File: config.mk
export PLATFORM = ihp-sg13g2
export DESIGN_NAME = oserdes_word_feeder
export DESIGN_NICKNAME = d
export VERILOG_FILES = /design/src/rtl/oserdes_feeder_pkg.sv /design/src/rtl/oserdes_feeder_fifo.sv /design/src/rtl/oserdes_word_feeder.sv
export SDC_FILE = /design/constraint.sdc
export NUM_CORES = 1
export LEC_CHECK = 0
export BUFFER_PORTS_ARGS = -buffer_cell sg13g2_buf_2
export CORE_MARGIN = 20
export CORE_UTILIZATION = 55
export CTS_CLUSTER_DIAMETER = 40
export DETAILED_ROUTE_END_ITERATION = 10
export GPL_ROUTABILITY_DRIVEN = 0
export HOLD_SLACK_MARGIN = 0.02
export PLACE_DENSITY = 0.77
export RECOVER_POWER = 100
export SLEW_MARGIN = 20
export SYNTH_ARGS = -nofsm -noshare
export SYNTH_HDL_FRONTEND = slang
export SYNTH_SLANG_ARGS = --single-unit
File: constraint.sdc
create_clock -name i_clk -period 1.4 [get_ports i_clk]
set_input_delay 0.14 -clock i_clk [delete_from_list [all_inputs] [get_ports i_clk]]
set_output_delay 0.14 -clock i_clk [all_outputs]
set_load 0.1 [all_outputs]
File: src/rtl/oserdes_feeder_pkg.sv
// Shared types and constants for the O_SERDES word feeder.
// PRBS7 constants are consumed only when OSERDES_FEEDER_PRBS_EN is defined.
package oserdes_feeder_pkg;

    typedef enum logic [1:0] {
        WAIT_LOCK = 2'd0,
        SETTLE    = 2'd1,
        TRAIN     = 2'd2,
        RUN       = 2'd3
    } state_t;

    localparam int unsigned UF_CNT_W = 8;

    localparam logic [6:0] PRBS7_TAPS = 7'h60;  // x^7 + x^6 + 1
    localparam logic [6:0] PRBS7_SEED = 7'h7F;

    localparam logic [3:0] DEF_IDLE_WORD     = 4'b0000;
    localparam logic [3:0] DEF_TRAIN_PATTERN = 4'b1010;

    // One Fibonacci step; the bit leaving s[6] is the serial output.
    function automatic logic [6:0] prbs7_step(input logic [6:0] s);
        return {s[5:0], ^(s & PRBS7_TAPS)};
    endfunction

endpackage

File: src/rtl/oserdes_feeder_fifo.sv
// Synchronous word FIFO with flush; DEPTH must be a power of two >= 2.
module oserdes_feeder_fifo #(
    parameter int unsigned WIDTH = 4,
    parameter int unsigned DEPTH = 4
) (
    input  logic                       i_clk,
    input  logic                       i_rst,
    input  logic                       i_flush,
    input  logic                       i_push,
    input  logic                       i_pop,
    input  logic [WIDTH-1:0]           i_data,
    output logic [WIDTH-1:0]           o_data,
    output logic                       o_full,
    output logic [$clog2(DEPTH+1)-1:0] o_count
);
    localparam int unsigned ADDR_W = $clog2(DEPTH);
    localparam int unsigned CNT_W  = $clog2(DEPTH + 1);

    logic [WIDTH-1:0]  r_mem [DEPTH];
    logic [ADDR_W-1:0] r_wr_ptr;
    logic [ADDR_W-1:0] r_rd_ptr;
    logic [CNT_W-1:0]  r_count;
    logic              w_full;
    logic              w_empty;
    logic              w_do_push;
    logic              w_do_pop;

    assign w_full    = (r_count == CNT_W'(DEPTH));
    assign w_empty   = (r_count == '0);
    assign w_do_push = i_push && !w_full;
    assign w_do_pop  = i_pop && !w_empty;

    always_ff @(posedge i_clk) begin
        if (w_do_push) begin
            r_mem[r_wr_ptr] <= i_data;
        end
    end

    // Flush has priority over any push/pop in the same cycle.
    always_ff @(posedge i_clk) begin
        if (i_rst || i_flush) begin
            r_wr_ptr <= '0;
            r_rd_ptr <= '0;
            r_count  <= '0;
        end else begin
            if (w_do_push) begin
                r_wr_ptr <= r_wr_ptr + ADDR_W'(1);
            end
            if (w_do_pop) begin
                r_rd_ptr <= r_rd_ptr + ADDR_W'(1);
            end
            r_count <= r_count + CNT_W'(w_do_push) - CNT_W'(w_do_pop);
        end
    end

    assign o_data  = r_mem[r_rd_ptr];
    assign o_full  = w_full;
    assign o_count = r_count;

endmodule

File: src/rtl/oserdes_word_feeder.sv
// Fabric-side feeder for a 4:1 O_SERDES: lock settle, training burst, then FIFO words per load slot.
// Define OSERDES_FEEDER_PRBS_EN to train with PRBS7 chunks instead of TRAIN_PATTERN.
module oserdes_word_feeder
    import oserdes_feeder_pkg::*;
#(
    parameter int unsigned       WIDTH         = 4,
    parameter int unsigned       FIFO_DEPTH    = 4,
    parameter int unsigned       LOAD_INTERVAL = 1,
    parameter int unsigned       LOCK_SETTLE   = 8,
    parameter int unsigned       TRAIN_WORDS   = 16,
    parameter logic [WIDTH-1:0]  TRAIN_PATTERN = WIDTH'(DEF_TRAIN_PATTERN),
    parameter logic [WIDTH-1:0]  IDLE_WORD     = WIDTH'(DEF_IDLE_WORD)
) (
    input  logic                i_clk,
    input  logic                i_rst,
    input  logic                i_pll_lock,
    input  logic [WIDTH-1:0]    i_data_in,
    input  logic                i_data_valid,
    output logic                o_data_ready,
    output logic [WIDTH-1:0]    o_d_out,
    output logic                o_load_word,
    output logic                o_oe,
    output logic                o_train_done,
    output logic [UF_CNT_W-1:0] o_underflow_cnt
);
    localparam int unsigned CNT_W    = $clog2(FIFO_DEPTH + 1);
    localparam int unsigned SLOT_W   = $clog2(LOAD_INTERVAL + 1);
    localparam int unsigned SETTLE_W = $clog2(LOCK_SETTLE + 1);
    localparam int unsigned TRAIN_W  = $clog2(TRAIN_WORDS + 1);

    state_t              r_state;
    state_t              w_next_state;
    logic [SLOT_W-1:0]   r_slot_cnt;
    logic [SETTLE_W-1:0] r_settle_cnt;
    logic [TRAIN_W-1:0]  r_train_cnt;
    logic [WIDTH-1:0]    r_d_out;
    logic                r_load_word;
    logic                r_oe;
    logic                r_train_done;
    logic [UF_CNT_W-1:0] r_uf_cnt;

    logic                w_active;
    logic                w_next_active;
    logic                w_slot;
    logic                w_ready;
    logic                w_pop;
    logic                w_uf_inc;
    logic                w_load_nxt;
    logic [WIDTH-1:0]    w_d_out_nxt;
    logic [WIDTH-1:0]    w_train_word;
    logic [WIDTH-1:0]    w_fifo_data;
    logic                w_fifo_full;
    logic                w_fifo_empty;
    logic [CNT_W-1:0]    w_fifo_count;

    assign w_active      = (r_state == TRAIN) || (r_state == RUN);
    assign w_next_active = (w_next_state == TRAIN) || (w_next_state == RUN);
    assign w_slot        = w_active && (r_slot_cnt == '0);
    assign w_fifo_empty  = (w_fifo_count == '0);
    assign w_ready       = w_active && !w_fifo_full;

    oserdes_feeder_fifo #(
        .WIDTH (WIDTH),
        .DEPTH (FIFO_DEPTH)
    ) u_fifo (
        .i_clk   (i_clk),
        .i_rst   (i_rst),
        .i_flush (!i_pll_lock),
        .i_push  (i_data_valid && w_ready),
        .i_pop   (w_pop),
        .i_data  (i_data_in),
        .o_data  (w_fifo_data),
        .o_full  (w_fifo_full),
        .o_count (w_fifo_count)
    );

`ifdef OSERDES_FEEDER_PRBS_EN
    logic [6:0]       r_lfsr;
    logic [6:0]       w_lfsr_nxt;
    logic [WIDTH-1:0] w_prbs_word;

    // Advance WIDTH bits per slot; first bit out lands in the MSB.
    always_comb begin
        w_lfsr_nxt  = r_lfsr;
        w_prbs_word = '0;
        for (int i = WIDTH - 1; i >= 0; i--) begin
            w_prbs_word[i] = w_lfsr_nxt[6];
            w_lfsr_nxt     = prbs7_step(w_lfsr_nxt);
        end
    end

    always_ff @(posedge i_clk) begin
        if (i_rst || (r_state != TRAIN)) begin
            r_lfsr <= PRBS7_SEED;
        end else if (w_slot) begin
            r_lfsr <= w_lfsr_nxt;
        end
    end

    assign w_train_word = w_prbs_word;
`else
    assign w_train_word = TRAIN_PATTERN;
`endif

    always_ff @(posedge i_clk) begin
        if (i_rst) begin
            r_state <= WAIT_LOCK;
        end else begin
            r_state <= w_next_state;
        end
    end

    // Lock loss overrides every state.
    always_comb begin
        w_next_state = r_state;
        if (!i_pll_lock) begin
            w_next_state = WAIT_LOCK;
        end else begin
            case (r_state)
                WAIT_LOCK: w_next_state = SETTLE;
                SETTLE: begin
                    if (r_settle_cnt == SETTLE_W'(LOCK_SETTLE - 1)) begin
                        w_next_state = TRAIN;
                    end
                end
                TRAIN: begin
                    if (w_slot && (r_train_cnt == TRAIN_W'(TRAIN_WORDS - 1))) begin
                        w_next_state = RUN;
                    end
                end
                default: w_next_state = r_state;
            endcase
        end
    end

    always_comb begin
        w_load_nxt  = 1'b0;
        w_d_out_nxt = r_d_out;
        w_pop       = 1'b0;
        w_uf_inc    = 1'b0;
        if (!i_pll_lock) begin
            w_d_out_nxt = IDLE_WORD;
        end else if (w_slot) begin
            w_load_nxt = 1'b1;
            if (r_state == TRAIN) begin
                w_d_out_nxt = w_train_word;
            end else if (!w_fifo_empty) begin
                w_pop       = 1'b1;
                w_d_out_nxt = w_fifo_data;
            end else begin
                w_d_out_nxt = IDLE_WORD;
                w_uf_inc    = 1'b1;
            end
        end
    end

    always_ff @(posedge i_clk) begin
        if (i_rst) begin
            r_slot_cnt   <= '0;
            r_settle_cnt <= '0;
            r_train_cnt  <= '0;
            r_d_out      <= IDLE_WORD;
            r_load_word  <= 1'b0;
            r_oe         <= 1'b0;
            r_train_done <= 1'b0;
            r_uf_cnt     <= '0;
        end else begin
            r_d_out      <= w_d_out_nxt;
            r_load_word  <= w_load_nxt;
            r_oe         <= i_pll_lock && w_active;
            r_train_done <= (w_next_state == RUN);

            if (w_active && w_next_active) begin
                r_slot_cnt <= (r_slot_cnt == SLOT_W'(LOAD_INTERVAL - 1)) ? '0 : r_slot_cnt + SLOT_W'(1);
            end else begin
                r_slot_cnt <= '0;
            end

            if ((r_state == SETTLE) && (w_next_state == SETTLE)) begin
                r_settle_cnt <= r_settle_cnt + SETTLE_W'(1);
            end else begin
                r_settle_cnt <= '0;
            end

            if (r_state != TRAIN) begin
                r_train_cnt <= '0;
            end else if (w_slot) begin
                r_train_cnt <= r_train_cnt + TRAIN_W'(1);
            end

            if (w_uf_inc && (r_uf_cnt != '1)) begin
                r_uf_cnt <= r_uf_cnt + UF_CNT_W'(1);
            end
        end
    end

    assign o_data_ready    = w_ready;
    assign o_d_out         = r_d_out;
    assign o_load_word     = r_load_word;
    assign o_oe            = r_oe;
    assign o_train_done    = r_train_done;
    assign o_underflow_cnt = r_uf_cnt;

endmodule
==> impl_metrics.ini, run 1 <==
[timing]
final-setup-viol-count = 0
skew_ns = 0.006484
max_slew_margin_pct = 83.09
tightestPinTransition_ns = 0.4240
min_period_ns = 1.307
fmax_mhz = 764.8
drv_slew = 0
fanout_violations = 0
finalHoldViolCount = 0
period_share_pct = 93.39
setup_tns_ns = 0
rsz0062_at_grt = false

[synth]
synth_compound_area_share_pct = 5.870
netlist_area_sq_um = 4482
yosysTopAreaCellShare_pct = 56.84
yosys.cell_types.count = 31
synth_comb_area_leader = simple AND/OR/NAND/NOR gates
syn_inst = 222
ys_ff_latch = 52
ys_warn_count = 1
synthMuxAreaShare_pct = 12.31
synthSimpleGateAreaFrac_pct = 18.18
ys_seq_area_share_pct = 56.84
syn_area_per_cell_sq_um = 20.19
synth_top_area_cell = dfrbpq_1
yosys_most_used_dff = dfrbpq_1
synth_area_leaders = dfrbpq_1, mux2_1, nor2_1
synth_xor_area_share_pct = 3.239

[layout]
drive_above_1_share_pct = 5.788
antennaDiodeCount = 0
fillers = 390
regArea_sq_um = 2547
synthToLayoutAreaGrowth_pct = 14.70
fin_nets = 317
multi_input_area_sq_um = 1753
fin_area_sq_um = 5140

[grt]
grt_usage_pct = 5.746
overflow = 0
grt_pass1_wl_um = 11170
grt_max_degree = 9
grt_antenna_before_repair = 0
first_global_vias = 1768

[pwr]
seq_power_share_pct = 76.5
power_density_nw_per_um2 = 511.5
ir_drop_mv = 3.075
netSwitchingPower_mw = 0.3591
p_clk_share_pct = 21.5
combPwrFrac_pct = 2.0
p_int_mw = 2.270
netSwitchingFraction_pct = 13.66
leakage_nw = 183.9

[floorplanning]
ios = 24
start_util_pct = 57.43
num_rows = 23
placeableCoreArea_sq_um = 7804
die_w_um = 130.3
die_h_um = 130.3
fp.dieArea_sq_um = 16970
tap_cells = 0

[cts]
cts_max_path_buffers = 2
cts_max_level = 3
clk_pin_slew_worst_paths_ns = 0.05
cts_sinks = 52
cts-hold-fix-buffers = 0
numCtsBuffers = 9
cts_tree = done
cts_setup_buffers = 0
postCtsResizedCells = 0
root_buffer = buf_4
clk_latency_ns = 0.23

[route]
dr_wl_metal4_um = 172
avgRoutedWirePerCell_um = 21.93
drt-initial-drc-count = 101
first_pass_iters = 4
wl_metal3_um = 2623
drt-total-wl_um = 6821
via_per_inst = 5.572
drt-metal2-wl_um = 4024
num_vias = 1733
antenna_left = 0
drc = 0

[worst_hold_path]
hp-start = i_rst
holdPathEnd = o_underflow_cnt[7]$_SDFFE_PP0P_
hold_depth = 2
holdCritPathClass = input port to register

[worst_setup_path]
path_class = register to register
cp.required_ns = 1.52
r2r-start = u_fifo.o_count[2]$_SDFF_PP0_
rrSetupSlack_ns = 0.09
cp-start-kind = register
path_cells = buf_1, or3_1, nor3_1, nand3_1, mux2_1
worstPathArrival_ns = 1.43
rr_worst_depth = 5
cpPeakStageDelay_ns = 0.28
endpoint_kind = register
path_max_fanout = 6
slowest_stage = nor3_1
r2r-end = o_underflow_cnt[6]$_SDFFE_PP0P_

[place]
hpwl_um = 5288
io_buffer_count = 23
placed_cell_area_sq_um = 5039

[job]
cap_violations = 0

[run_status]
status = completed
-- power by group through the flow --
stage / combinational [mW] / sequential [mW] / clock, mW
final: 0.0521 / 2.01 / 0.565
after global routing: 0.0599 / 2.01 / 0.632
after CTS: 0.0503 / 2.01 / 0.584
after detailed placement: 0.0500 / 2.04 / 0
after global placement: 0.0489 / 2.04 / 0
after floorplan: 0.0388 / 2.04 / 0
-- worst max-delay path by stage --
stage / from / endpoint / slack, ns / depth (start not counted)
2_1_floorplan: o_underflow_cnt[1]$_SDFFE_PP0P_ / o_underflow_cnt[3]$_SDFFE_PP0P_ / 0.06 / 4
3_3_place_gp: u_fifo.o_count[0]$_SDFF_PP0_ / u_fifo.r_mem[1][2]$_DFFE_PP_ / 0.24 / 4
3_5_place_dp: u_fifo.o_count[0]$_SDFF_PP0_ / u_fifo.r_mem[1][0]$_DFFE_PP_ / 0.18 / 4
4_1_cts: u_fifo.o_count[0]$_SDFF_PP0_ / u_fifo.r_mem[1][0]$_DFFE_PP_ / 0.15 / 4
5_1_grt: u_fifo.o_count[2]$_SDFF_PP0_ / o_underflow_cnt[6]$_SDFFE_PP0P_ / 0.02 / 5
6_report: u_fifo.o_count[2]$_SDFF_PP0_ / o_underflow_cnt[6]$_SDFFE_PP0P_ / 0.09 / 5
-- per-layer routing --
layer	up-vias	track usage, %	share of wire [%]
Metal1	954	-	-
Metal2	750	16.18	59
Metal3	29	7.918	38
Metal4	0	0	2.5
Metal5	-	0	0
-- final cells by class --
class | count | area share (%)
clock buffer | 9 | 2.541
clock inverter | 4 | 0.4236
inverter | 8 | 0.8472
multi-input combinational | 151 | 34.10
sequential | 52 | 49.56
tie | 53 | 7.483
timing repair buffer | 34 | 5.048
-- cells in the mapped netlist, types with 3 or more instances --
master and n:
dfrbpq_1 52, nor2_1 30, mux2_1 22, a21oi_1 16
nand2_1 13, nor3_1 10, nand4_1 9, inv_1 8
buf_1 5, nand3_1 5, xnor2_1 5, xor2_1 5
mux4_1 4, nor2b_1 4, o21ai_1 4, a21o_1 3
a221oi_1 3, and4_1 3, nand2b_1 3, or3_1 3
-- per-stage QoR --
stage          setup WS (ns)  util (%)  total power [mW]  hold WS, ns  cells
2_1_floorplan        0.05919         -             2.079       0.2690    273
3_3_place_gp          0.2432     64.57             2.090       0.2880    298
3_5_place_dp          0.1773     64.57             2.092       0.2962    298
4_1_cts               0.1471     66.52             2.645      0.07273    311
5_1_grt              0.01965     65.87             2.701      0.06965    311
6_report             0.09255     65.87             2.629      0.08292    311
-- registers in the layout (all words and copies together), names as in the netlist, named ones only --
register	count
o_d_out	4
u_fifo.r_wr_ptr	2
o_oe	1
r_train_cnt	5
o_load_word	1
o_train_done	1
u_fifo.r_mem	16
u_fifo.r_rd_ptr	2
o_underflow_cnt	8
u_fifo.o_count	3
r_settle_cnt	4
r_slot_cnt	1
r_state	2
-- placed cells by master, fill, tap and decap left out, types with 2 or more instances in the layout --
master	n
a21o_1	3
a21oi_1	16
a221oi_1	3
and4_1	3
buf_1	27
buf_2	7
buf_4	9
dfrbpq_1	52
inv_1	12
mux2_1	22
mux4_1	4
nand2_1	13
nand2b_1	3
nand3_1	5
nand3b_1	2
nand4_1	9
nor2_1	30
nor2b_1	5
nor3_1	11
nor4_1	2
o21ai_1	4
or3_1	3
tiehi	52
xnor2_1	5
xor2_1	5
-- critical path: cells and delay by family (launching register included) --
family	cells	cell delay [ns]
simple gates	3	0.68
flops	1	0.24
mux	1	0.15
buf+inv	1	0.13
-- cell families after synthesis --
| kind of cell | after synthesis |
|---|---|
| other | 2 |
| AO/OA/AOI/OAI | 26 |
| XOR/XNOR | 10 |
| AND/OR/NAND/NOR | 89 |
| flip-flops | 52 |
| buffers and inverters | 17 |
| multiplexers | 26 |
(Power assumes the default switching activity.)
==> inputs of run 2 (changes only) <==
CORE_UTILIZATION = 52   (was 55)
clock period = 1.1 ns   (was 1.4 ns; I/O delays follow)
==> impl_metrics.ini, run 2 (synthesis gave the netlist of run 1 again) <==
[worst_setup_path]
path_max_fanout = 6
path_cells = and2_2, nand4_1, buf_2, nor3_1, mux2_1
crit_family = simple AND/OR/NAND/NOR gates
cp_num_buf_inv = 1
cp.required_ns = 1.22
cpPeakStageDelay_ns = 0.22
cp-start-kind = register
path_class = register to register
slowest_stage = dfrbpq_1
worstPathArrival_ns = 1.15
endpoint_kind = register

[route]
dr_wl_metal4_um = 138
drt-total-wl_um = 6602
first_pass_iters = 4
drt-metal2-wl_um = 3605
drt-initial-drc-count = 84
wl_metal3_um = 2857
drc = 0
antenna_left = 0
avgRoutedWirePerCell_um = 20.44
num_vias = 1748
via_per_inst = 5.412

[grt]
grt.busiest_layer = Metal2
use_metal3_pct = 8.559
grt_usage_pct = 5.511
overflow = 0
grt_antenna_before_repair = 0
gr-usage-metal4_pct = 0
grt_max_degree = 9
grt_pass1_wl_um = 10740
first_global_vias = 1787
grt_use_metal2_pct = 14.20

[cts]
cts_tree = done
cts_max_level = 3
cts_sinks = 52
clk_latency_ns = 0.24
cts-hold-fix-buffers = 0
cts_setup_buffers = 0
postCtsResizedCells = 0
root_buffer = buf_4
numCtsBuffers = 9
clk_pin_slew_worst_paths_ns = 0.05
cts_max_path_buffers = 2

[timing]
skew_ns = 0.005051
fanout_violations = 0
drv_slew = 0
min_period_ns = 1.030
setup_tns_ns = 0
finalHoldViolCount = 0
max_slew_margin_pct = 82.85
final-setup-viol-count = 0
setup_slack_ns = 0.06978
fmax_mhz = 970.7
rsz0062_at_grt = false
tightestPinTransition_ns = 0.4300
timing.hold.ws_ns = 0.05825
period_share_pct = 93.66

[place]
io_buffer_count = 23
preCtsSetupSlack_ns = 0.03321
dp_cells = 307
placed_cell_area_sq_um = 5133
hpwl_um = 5160

[layout]
fillers = 393
final_util_pct = 65.96
layout_commonest_cell = tiehi
fin_nets = 326
antennaDiodeCount = 0
regArea_sq_um = 2564
multi_input_area_sq_um = 1798
largest_register_ffs = 16
fin_cells = 323
final_cell_mix = tiehi, dfrbpq_1, buf_1
fin_area_sq_um = 5313
drive_above_1_share_pct = 12.07
regMostFlops = u_fifo.r_mem
synthToLayoutAreaGrowth_pct = 18.54

[floorplanning]
num_rows = 23
placeableCoreArea_sq_um = 8054
tap_cells = 0
die_w_um = 132.8
die_h_um = 132.8
start_util_pct = 55.64
fp.dieArea_sq_um = 17650
ios = 24

[pwr]
power_density_nw_per_um2 = 636.4
ir_drop_mv = 4.365
finalPower_mw = 3.381
leakage_nw = 194.6

[run_status]
status = completed

[job]
cap_violations = 0

[worst_hold_path]
holdCritPathClass = input port to register
-- run 2: routing by layer --
layer | part of all wire, % | vias up
Metal4 | 2.1 | 0
Metal3 | 43 | 30
Metal2 | 55 | 749
Metal5 | 0 | -
Metal1 | - | 969
-- run 2: worst paths after layout --
check	startpoint	endpoint	slack (ns)	cells after the start
setup / recovery	r_state[0]$_SDFF_PP0_	o_underflow_cnt[2]$_SDFFE_PP0P_	0.07	5
hold reg to reg	o_d_out[0]$_SDFFE_PP0P_	o_d_out[0]$_SDFFE_PP0P_	0.30	2
setup reg to reg	r_state[0]$_SDFF_PP0_	o_underflow_cnt[2]$_SDFFE_PP0P_	0.07	5
hold / removal	i_rst	o_underflow_cnt[7]$_SDFFE_PP0P_	0.06	2
-- run 2: area by class of cell --
class	count	area share, %
Sequential cell	52	48.26
Clock buffer	12	2.869
Timing Repair Buffer	43	6.557
Clock inverter	4	0.4098
Multi-Input combinational cell	151	33.85
Tie cell	53	7.240
Inverter	8	0.8197
-- run 2: power breakdown --
| group | internal, mW | switching (mW) |
|---|---|---|
| Combinational | 0.0207 | 0.0454 |
| Sequential | 2.56 | 0.00487 |
| Clock | 0.343 | 0.409 |
-- run 2: worst register-to-register path, stage by stage, from the launching register on --
cell and delay [ns]:
dfrbpq_1 0.22, and2_2 0.16, nand4_1 0.12, buf_2 0.13
nor3_1 0.11, mux2_1 0.18
==> inputs of run 3 (changes only) <==
CORE_ASPECT_RATIO = 0.6   (was default)
CORE_MARGIN = default   (was 20)
REMOVE_ABC_BUFFERS = 1   (was default)
==> impl_metrics.ini, run 3 (synthesis gave the netlist of run 1 again) <==
[route]
first_pass_iters = 4
drt-total-wl_um = 7433
num_vias = 1856
drt-initial-drc-count = 198
antenna_left = 0
drc = 0
avgRoutedWirePerCell_um = 22.12
via_per_inst = 5.524

[worst_setup_path]
r2r-start = u_fifo.o_count[2]$_SDFF_PP0_
worstPathArrival_ns = 1.22
crit_start = u_fifo.o_count[2]$_SDFF_PP0_
cp.required_ns = 1.22
cp-start-kind = register
rrSetupSlack_ns = 0.004
path_class = register to register
endpoint_kind = register
path_max_fanout = 6

[cts]
root_buffer = buf_4
cts_sinks = 52
clk_latency_ns = 0.23
numCtsBuffers = 9
clk_pin_slew_worst_paths_ns = 0.05
cts-hold-fix-buffers = 0
cts_tree = done
cts_max_path_buffers = 2
cts_max_level = 3

[grt]
grt_max_degree = 9
overflow = 0
grt_usage_pct = 6.590
first_global_vias = 1946
grt_antenna_before_repair = 0
grt_pass1_wl_um = 12150

[layout]
regMostFlops = u_fifo.r_mem
largest_register_ffs = 16
layout_commonest_cell = tiehi
fillers = 419
fin_nets = 342
synthToLayoutAreaGrowth_pct = 20.57
final_cell_mix = tiehi, dfrbpq_1, buf_1
antennaDiodeCount = 0
final_util_pct = 66.44
drive_above_1_share_pct = 11.01

[pwr]
ir_drop_mv = 5.815
finalPower_mw = 3.344
leakage_nw = 188.5
power_density_nw_per_um2 = 619.0

[timing]
drv_slew = 0
final-setup-viol-count = 0
setup_tns_ns = 0
fmax_mhz = 912.6
skew_ns = 0.005039
finalHoldViolCount = 0
min_period_ns = 1.096
fanout_violations = 0
tightestPinTransition_ns = 0.4237
max_slew_margin_pct = 83.10
period_share_pct = 99.62

[place]
io_buffer_count = 23
hpwl_um = 5822

[floorplanning]
placeableCoreArea_sq_um = 8132
die_h_um = 106.9
ios = 24
num_rows = 18
tap_cells = 0
fp.dieArea_sq_um = 16560
start_util_pct = 55.11
die_w_um = 154.9

[job]
cap_violations = 0

[worst_hold_path]
holdCritPathClass = input port to register
hp-start = i_data_in[1]

[run_status]
status = completed
## run 3: where the power goes
part	total (mW)	switching, mW	internal, mW
sequential	2.56	0.00448	2.56
combinational	0.0726	0.0507	0.0218
clock	0.710	0.398	0.313
## run 3: area by class of cell
cell class | instances | area [sq um] | share of cell area (%)
timing repair buffer | 59 | 480.8 | 8.899
multi-input combinational | 151 | 1791 | 33.14
inverter | 8 | 43.55 | 0.8059
clock inverter | 4 | 21.77 | 0.4030
clock buffer | 9 | 130.6 | 2.418
tie | 53 | 384.7 | 7.119
sequential | 52 | 2551 | 47.21
## run 3: path summary, 6_finish.rpt
path,to,depth (start not counted)
setup / recovery,o_underflow_cnt[4]$_SDFFE_PP0P_,5
hold / removal,u_fifo.r_mem[0][1]$_DFFE_PP_,2
setup reg to reg,o_underflow_cnt[4]$_SDFFE_PP0P_,5
hold reg to reg,r_settle_cnt[0]$_SDFF_PP0_,1
## run 3: metal layers
metal	vias up	wire length, um	GRT usage, %
Metal1	1004	-	-
Metal2	811	3882	16.14
Metal3	41	3401	10.93
Metal4	0	150	0
Metal5	-	0	0
## run 3: timing repair
item,in CTS,in global routing
gates resized for setup,0,10
setup endpoints to repair,0,26
setup buffers,0,10
## run 3: through the flow
| stage | setup WS, ns | cell area [sq um] | hold slack, ns | instances |
|---|---|---|---|---|
| final | 0.004177 | 5403 | 0.09203 | 336 |
| after global routing | -0.02327 | 5403 | 0.07169 | 336 |
| after CTS | 0.01249 | 5314 | 0.07771 | 326 |
| after detailed placement | 0.03731 | 5162 | 0.2933 | 313 |
| after global placement | 0.08093 | 5162 | 0.2894 | 313 |
| after floorplan | -0.2408 | 4750 | 0.1627 | 264 |
## run 3: critical path, cell delays in order, from the launching register on
cell and delay (ns):
dfrbpq_1 0.23, nor3_2 0.13, nand4_1 0.12, buf_2 0.12
nor4_2 0.18, mux2_1 0.19
